## src/rtl/servo_slew_scheduler.sv

```systemverilog
// rtl/servo_slew_scheduler.sv - slew-rate-limited per-channel servo pulse scheduler
//
// Holds a clamped target pulse width per channel. On each i_frame pulse it scans
// every channel in turn, moves the current width toward the target by at most
// STEP, and writes the result to the pulse register bank through a registered
// write port. Commands are accepted only while idle.
//
// Optional feature macro: SERVO_SLEW_SETTLED_EN (adds o_settled).
//
// Ports:
//   i_clock        system clock
//   i_reset        synchronous reset, active-high
//   i_frame        one-cycle pulse per PWM period, starts a scan when idle
//   i_cmd_valid    command strobe
//   i_cmd_channel  command channel index
//   i_cmd_target   requested pulse width (clamped to MIN_PULSE..MAX_PULSE)
//   o_cmd_ready    high while idle; a command is taken when valid and ready
//   o_cmd_err      one-cycle pulse after a command to a nonexistent channel
//   o_wr_valid     pulse bank write strobe
//   o_wr_index     pulse bank write address
//   o_wr_pulse     pulse bank write data
//   o_overrun      one-cycle pulse after an i_frame that arrived mid-scan
//   o_settled      (SERVO_SLEW_SETTLED_EN only) all channels at target after last scan

module servo_slew_scheduler #(
    parameter int CHANNELS  = 12,
    parameter int STEP      = 10,
    parameter int MIN_PULSE = 1000,
    parameter int MAX_PULSE = 2000,
    parameter int CENTER    = 1500
) (
    input  logic        i_clock,
    input  logic        i_reset,
    input  logic        i_frame,
    input  logic        i_cmd_valid,
    input  logic [3:0]  i_cmd_channel,
    input  logic [15:0] i_cmd_target,
    output logic        o_cmd_ready,
    output logic        o_cmd_err,
    output logic        o_wr_valid,
    output logic [3:0]  o_wr_index,
    output logic [15:0] o_wr_pulse,
    output logic        o_overrun
`ifdef SERVO_SLEW_SETTLED_EN
    ,
    output logic        o_settled
`endif
);

    localparam logic [15:0] STEP_W   = 16'(STEP);
    localparam logic [15:0] MIN_W    = 16'(MIN_PULSE);
    localparam logic [15:0] MAX_W    = 16'(MAX_PULSE);
    localparam logic [15:0] CENTER_W = 16'(CENTER);
    localparam logic [4:0]  CHAN_W   = 5'(CHANNELS);
    localparam logic [3:0]  LAST_K   = 4'(CHANNELS - 1);

    typedef enum logic {
        S_IDLE,
        S_SCAN
    } state_t;

    state_t      state_q, state_d;
    logic [3:0]  k_q, k_d;
    logic [15:0] tgt_q [CHANNELS];
    logic [15:0] tgt_d [CHANNELS];
    logic [15:0] cur_q [CHANNELS];
    logic [15:0] cur_d [CHANNELS];
    logic        wr_valid_q, wr_valid_d;
    logic [3:0]  wr_index_q, wr_index_d;
    logic [15:0] wr_pulse_q, wr_pulse_d;
    logic        cmd_err_q, cmd_err_d;
    logic        overrun_q, overrun_d;
    logic [15:0] clamped;
`ifdef SERVO_SLEW_SETTLED_EN
    logic        settled_q, settled_d;
    logic        all_eq;
`endif

    // One slew step: move cur toward tgt by at most STEP. Operands are always
    // within the clamp window, so the subtraction never wraps.
    function automatic logic [15:0] slew(input logic [15:0] cur, input logic [15:0] tgt);
        logic [15:0] d;
        logic [15:0] s;
        d = (cur < tgt) ? (tgt - cur) : (cur - tgt);
        s = (d < STEP_W) ? d : STEP_W;
        if (cur < tgt) begin
            return cur + s;
        end else if (cur > tgt) begin
            return cur - s;
        end
        return cur;
    endfunction

    assign o_cmd_ready = (state_q == S_IDLE);
    assign o_cmd_err   = cmd_err_q;
    assign o_wr_valid  = wr_valid_q;
    assign o_wr_index  = wr_index_q;
    assign o_wr_pulse  = wr_pulse_q;
    assign o_overrun   = overrun_q;
`ifdef SERVO_SLEW_SETTLED_EN
    assign o_settled   = settled_q;
`endif

    always_comb begin
        clamped = i_cmd_target;
        if (i_cmd_target < MIN_W) begin
            clamped = MIN_W;
        end else if (i_cmd_target > MAX_W) begin
            clamped = MAX_W;
        end
    end

    always_comb begin
        state_d    = state_q;
        k_d        = k_q;
        tgt_d      = tgt_q;
        cur_d      = cur_q;
        wr_valid_d = 1'b0;
        wr_index_d = wr_index_q;
        wr_pulse_d = wr_pulse_q;
        cmd_err_d  = 1'b0;
        overrun_d  = 1'b0;
`ifdef SERVO_SLEW_SETTLED_EN
        settled_d  = settled_q;
        all_eq     = 1'b1;
`endif
        case (state_q)
            S_IDLE: begin
                // The command is applied on the same edge that starts a scan,
                // so a simultaneous frame already sees the new target.
                if (i_cmd_valid) begin
                    if ({1'b0, i_cmd_channel} >= CHAN_W) begin
                        cmd_err_d = 1'b1;
                    end else begin
                        for (int i = 0; i < CHANNELS; i++) begin
                            if (i_cmd_channel == 4'(i)) begin
                                tgt_d[i] = clamped;
`ifdef SERVO_SLEW_SETTLED_EN
                                if (clamped != cur_q[i]) begin
                                    settled_d = 1'b0;
                                end
`endif
                            end
                        end
                    end
                end
                if (i_frame) begin
                    state_d = S_SCAN;
                    k_d     = 4'd0;
                end
            end
            S_SCAN: begin
                if (i_frame) begin
                    overrun_d = 1'b1;
                end
                for (int i = 0; i < CHANNELS; i++) begin
                    if (k_q == 4'(i)) begin
                        cur_d[i]   = slew(cur_q[i], tgt_q[i]);
                        wr_pulse_d = cur_d[i];
                    end
                end
                wr_valid_d = 1'b1;
                wr_index_d = k_q;
                if (k_q == LAST_K) begin
                    state_d = S_IDLE;
                    k_d     = 4'd0;
`ifdef SERVO_SLEW_SETTLED_EN
                    for (int i = 0; i < CHANNELS; i++) begin
                        if (cur_d[i] != tgt_q[i]) begin
                            all_eq = 1'b0;
                        end
                    end
                    settled_d = all_eq;
`endif
                end else begin
                    k_d = k_q + 4'd1;
                end
            end
            default: begin
                state_d = S_IDLE;
                k_d     = 4'd0;
            end
        endcase
    end

    always_ff @(posedge i_clock) begin
        if (i_reset) begin
            state_q    <= S_IDLE;
            k_q        <= 4'd0;
            for (int i = 0; i < CHANNELS; i++) begin
                tgt_q[i] <= CENTER_W;
                cur_q[i] <= CENTER_W;
            end
            wr_valid_q <= 1'b0;
            wr_index_q <= 4'd0;
            wr_pulse_q <= CENTER_W;
            cmd_err_q  <= 1'b0;
            overrun_q  <= 1'b0;
`ifdef SERVO_SLEW_SETTLED_EN
            settled_q  <= 1'b1;
`endif
        end else begin
            state_q    <= state_d;
            k_q        <= k_d;
            for (int i = 0; i < CHANNELS; i++) begin
                tgt_q[i] <= tgt_d[i];
                cur_q[i] <= cur_d[i];
            end
            wr_valid_q <= wr_valid_d;
            wr_index_q <= wr_index_d;
            wr_pulse_q <= wr_pulse_d;
            cmd_err_q  <= cmd_err_d;
            overrun_q  <= overrun_d;
`ifdef SERVO_SLEW_SETTLED_EN
            settled_q  <= settled_d;
`endif
        end
    end

endmodule

```

## config.mk

```make
export PLATFORM = asap7
export DESIGN_NAME = servo_slew_scheduler
export DESIGN_NICKNAME = d
export VERILOG_FILES = /design/src/rtl/servo_slew_scheduler.sv
export SDC_FILE = /design/constraint.sdc
export NUM_CORES = 2
export LEC_CHECK = 0
export ABC_AREA = 1
export BUFFER_PORTS_ARGS = -buffer_cell BUFx2_ASAP7_75t_R
export CORE_MARGIN = 1
export CORE_UTILIZATION = 57
export CORNER = BC
export DETAILED_ROUTE_END_ITERATION = 16
export HOLD_SLACK_MARGIN = 3.0
export PLACE_DENSITY_LB_ADDON = 0.3
export SLEW_MARGIN = 20
export SYNTH_ARGS = -nofsm -noshare
export SYNTH_HDL_FRONTEND = slang
export SYNTH_SLANG_ARGS = --single-unit
```

## constraint.sdc

```tcl
# times in ps, capacitances in fF
create_clock -name i_clock -period 727 [get_ports i_clock]
set_clock_uncertainty 5 [all_clocks]
set_input_delay 72.7 -clock i_clock [delete_from_list [all_inputs] [get_ports i_clock]]
set_output_delay 72.7 -clock i_clock [all_outputs]
set_load 3 [all_outputs]
```

==> impl_metrics.ini <==
[run_status]
status = finished, violations left
violations = negative setup slack

[global_routing]
grt_pass1_wl_um = 25300
grt_pass1_vias = 48400
track_usage_pct = 14.3
grt_overflow = 0
grt_max_degree = 115

[timing]
setup_ws_ps = -4.78
finalHoldViolCount = 0
drv_slew = 0
rsz0062_at_grt = true
worst_slew_pin_slew_ps = 238
finalCriticalPeriod_ps = 732
max_slew_margin_pct = 25.7
max_freq_ghz = 1.37
setup_viol = 1
fin_crit_sh_pct = 101

[hold_path]
hold_depth = 2
hold_path_class = in -> reg
hp-start = i_cmd_channel[2]

[synth]
syn_area_per_cell_sq_um = 0.105
synth-seq-area-share_pct = 14.8
synth_compound_area_share_pct = 35.2
synth_area_leaders = DFFHQNx1 (15%), NOR2x1 (10%), AOI21x1 (9.4%)
synth-warning-count = 1
syn-cell-area_sq_um = 692
synth_top_area_cell = DFFHQNx1
synth_nets = 6680
synth.distinct_cells = 46
ys_ff_latch = 352
synth_comb_area_leader = compound AO/OA/AOI/OAI gates
yosysTopAreaCellShare_pct = 14.8
synth-xor-area-share_pct = 8.41
synthCells = 6599
synthFlopType = DFFHQNx1
synth_adder_area_share_pct = 1.85
async_reset_ff_share_pct = 0
synthSimpleGateAreaFrac_pct = 29.7

[critical_path]
reg2regPathDepth = 40
cp_max_fo = 7
arrival_ps = 786
slowest_delay_ps = 41
crit_start = tgt_q[18]
cp_slowest_cell = DFFHQNx1
r2r_start = tgt_q[18]
end_kind = flop
crit_path_start_kind = flop
r2r_slack_ps = -5
critPathRequiredTime_ps = 781
cpMostUsedCell = INVx1
crit_type = reg -> reg

[power_and_ir_drop]
pwr-share-comb_pct = 65.4
p_total_mw = 4.11
swShare_pct = 46.5
cellLeakagePower_nw = 519
pwr-share-clk_pct = 15.5
powerDensity_mw_per_mm2 = 5790
p_sw_mw = 1.91
peakVddDrop_mv = 2.65
power_frac_seq_pct = 19.1
p_int_mw = 2.20

[detailed_routing]
initialDrtViolationCount = 874
dr.pass1.iters = 4
dr_wl_m3_um = 8530
wl_m4_um = 1870
vias = 54700
viasPerCell = 7.90
wirelength_um = 16600
drc = 0
wl_per_cell_um = 2.40
drtAntennaViolNets = 0
wl_m2_um = 5860

[clock_tree]
clkTransAtPathRegs_ps = 19
insertion_delay_ps = 76
ctsHtreeMaxLevel = 1
cts_num_sinks = 352
cts_buffers = 21
cts_buffer_depth = 3
cts-root-buf = BUFx8
cts_tree = built

[placed_design]
placed_area_sq_um = 696
hpwl_um = 13400
gp_congestion = 0.629
io_buffers = 47

[floorplanning]
io_pins = 48
dieWidth_um = 36.8
dieArea_sq_mm = 0.00136
start_util_pct = 57.5
dieHeight_um = 36.8
fp-row-count = 128
fp.coreArea_sq_mm = 0.00120

[layout]
design_area_sq_um = 710
final_cell_mix = INVx1 (1017), NOR2x1 (789), NAND2x1 (734)
layout-drive-gt1-share_pct = 21.7
diodes = 0
final_common_cell = INVx1
area_growth_pct = 2.67
fin_nets = 6666

[job]
max_cap_violations = 0
-- power groups by stage --
stage	logic, mW	clock network (mW)	registers [mW]
detailed placement	2.64	0	0.812
global placement	2.62	0	0.812
finish	2.69	0.636	0.787
global route	2.78	0.657	0.787
floorplan	2.37	0	0.794
CTS	2.65	0.637	0.787
-- per-layer routing --
layer  vias up  track usage, %  part of all wire (%)
M1       21200               -                     -
M5           4            2.05                   2.1
M6           4               0                     0
M7           -               0                 0.030
M4         264            2.24                    11
M2       30000            33.1                    35
M3        3205            31.4                    51
-- synthesized netlist by cell type, types with 13 or more instances --
library cell	count
AND2x2	284
INVx2	42
OA211x2	35
NAND2x1	737
NOR3x1	28
NAND3x1	90
XOR2x2	278
BUFx3	29
AO21x1	727
FAx1	57
OR4x1	21
BUFx2	185
OA21x2	351
AND3x1	144
AND4x1	14
NOR2x2	13
BUFx6f	25
OR2x2	25
OAI22x1	14
AO221x1	33
OAI21x1	499
AOI22x1	21
XNOR2x2	76
NOR2x1	792
NAND2x2	28
AOI211x1	17
INVx1	1031
DFFHQNx1	352
AOI21x1	555
-- final timing paths --
check | end
min reg2reg | cur_q[2]
min | o_cmd_err
max reg2reg | o_wr_pulse[15]
max | o_wr_pulse[15]
-- final cells by class --
type / count / area (sq um)
multi-input cells: 4917 / 520
clock buffers: 29 / 8.34
flip-flops and latches: 352 / 103
repair buffers: 211 / 19.3
inverters: 1082 / 48.5
well taps: 321 / 9.36
clock inverters: 9 / 1.40
fillers: 6682 / 492
-- sequential cells by signal (all words and copies together) (netlist names) --
| signal | count |
|---|---|
| cur_q | 192 |
| tgt_q | 132 |
| o_wr_pulse | 16 |
| k_q | 4 |
| o_wr_index | 4 |
| o_cmd_err | 1 |
| o_overrun | 1 |
| o_wr_valid | 1 |
| state_q | 1 |
-- kinds of logic (layout without fill, tap and decap cells) --
kind of cell | count (synthesis) | count (layout)
flip-flops | 352 | 352
AO/OA/AOI/OAI | 2280 | 2280
adder cells (fa/ha/maj) | 66 | 66
AND/OR/NAND/NOR | 2209 | 2209
XOR/XNOR | 362 | 362
buffers and inverters | 1330 | 1331
-- critical path, delay by kind of cell, from the launching register on --
family | cells | cell delay [ps]
AO/OA/AOI/OAI | 11 | 176
flip-flops | 1 | 41
adder cells (fa/ha/maj) | 3 | 67
AND/OR/NAND/NOR | 15 | 260
buffers and inverters | 8 | 89
XOR/XNOR | 3 | 72
-- per-stage QoR --
step / hold slack [ps] / setup WS, ps / cells / setup TNS [ps] / util, %
2_1_floorplan: 34.1 / 0.124 / 6599 / 0 / -
3_3_place_gp: 37.0 / 6.19 / 6842 / 0 / 57.9
3_5_place_dp: 37.1 / -2.62 / 6844 / -2.62 / 57.9
4_1_cts: 11.7 / 1.64 / 6886 / 0 / 58.8
5_1_grt: 10.9 / -27.3 / 6921 / -78.9 / 59.1
6_report: 13.9 / -4.78 / 6921 / -4.78 / 59.1
-- what timing repair did --
action / 4_1_cts / 5_1_grt
hold buffers: 1 / 0
setup buffers: 3 / 34
resized for setup: 6 / 26
cloned: 0 / 1
pin swaps: 6 / 42
hold endpoints to repair: 1 / 0
setup endpoints to repair: 1 / 5
Note: power is estimated with default switching activity, not from simulation.
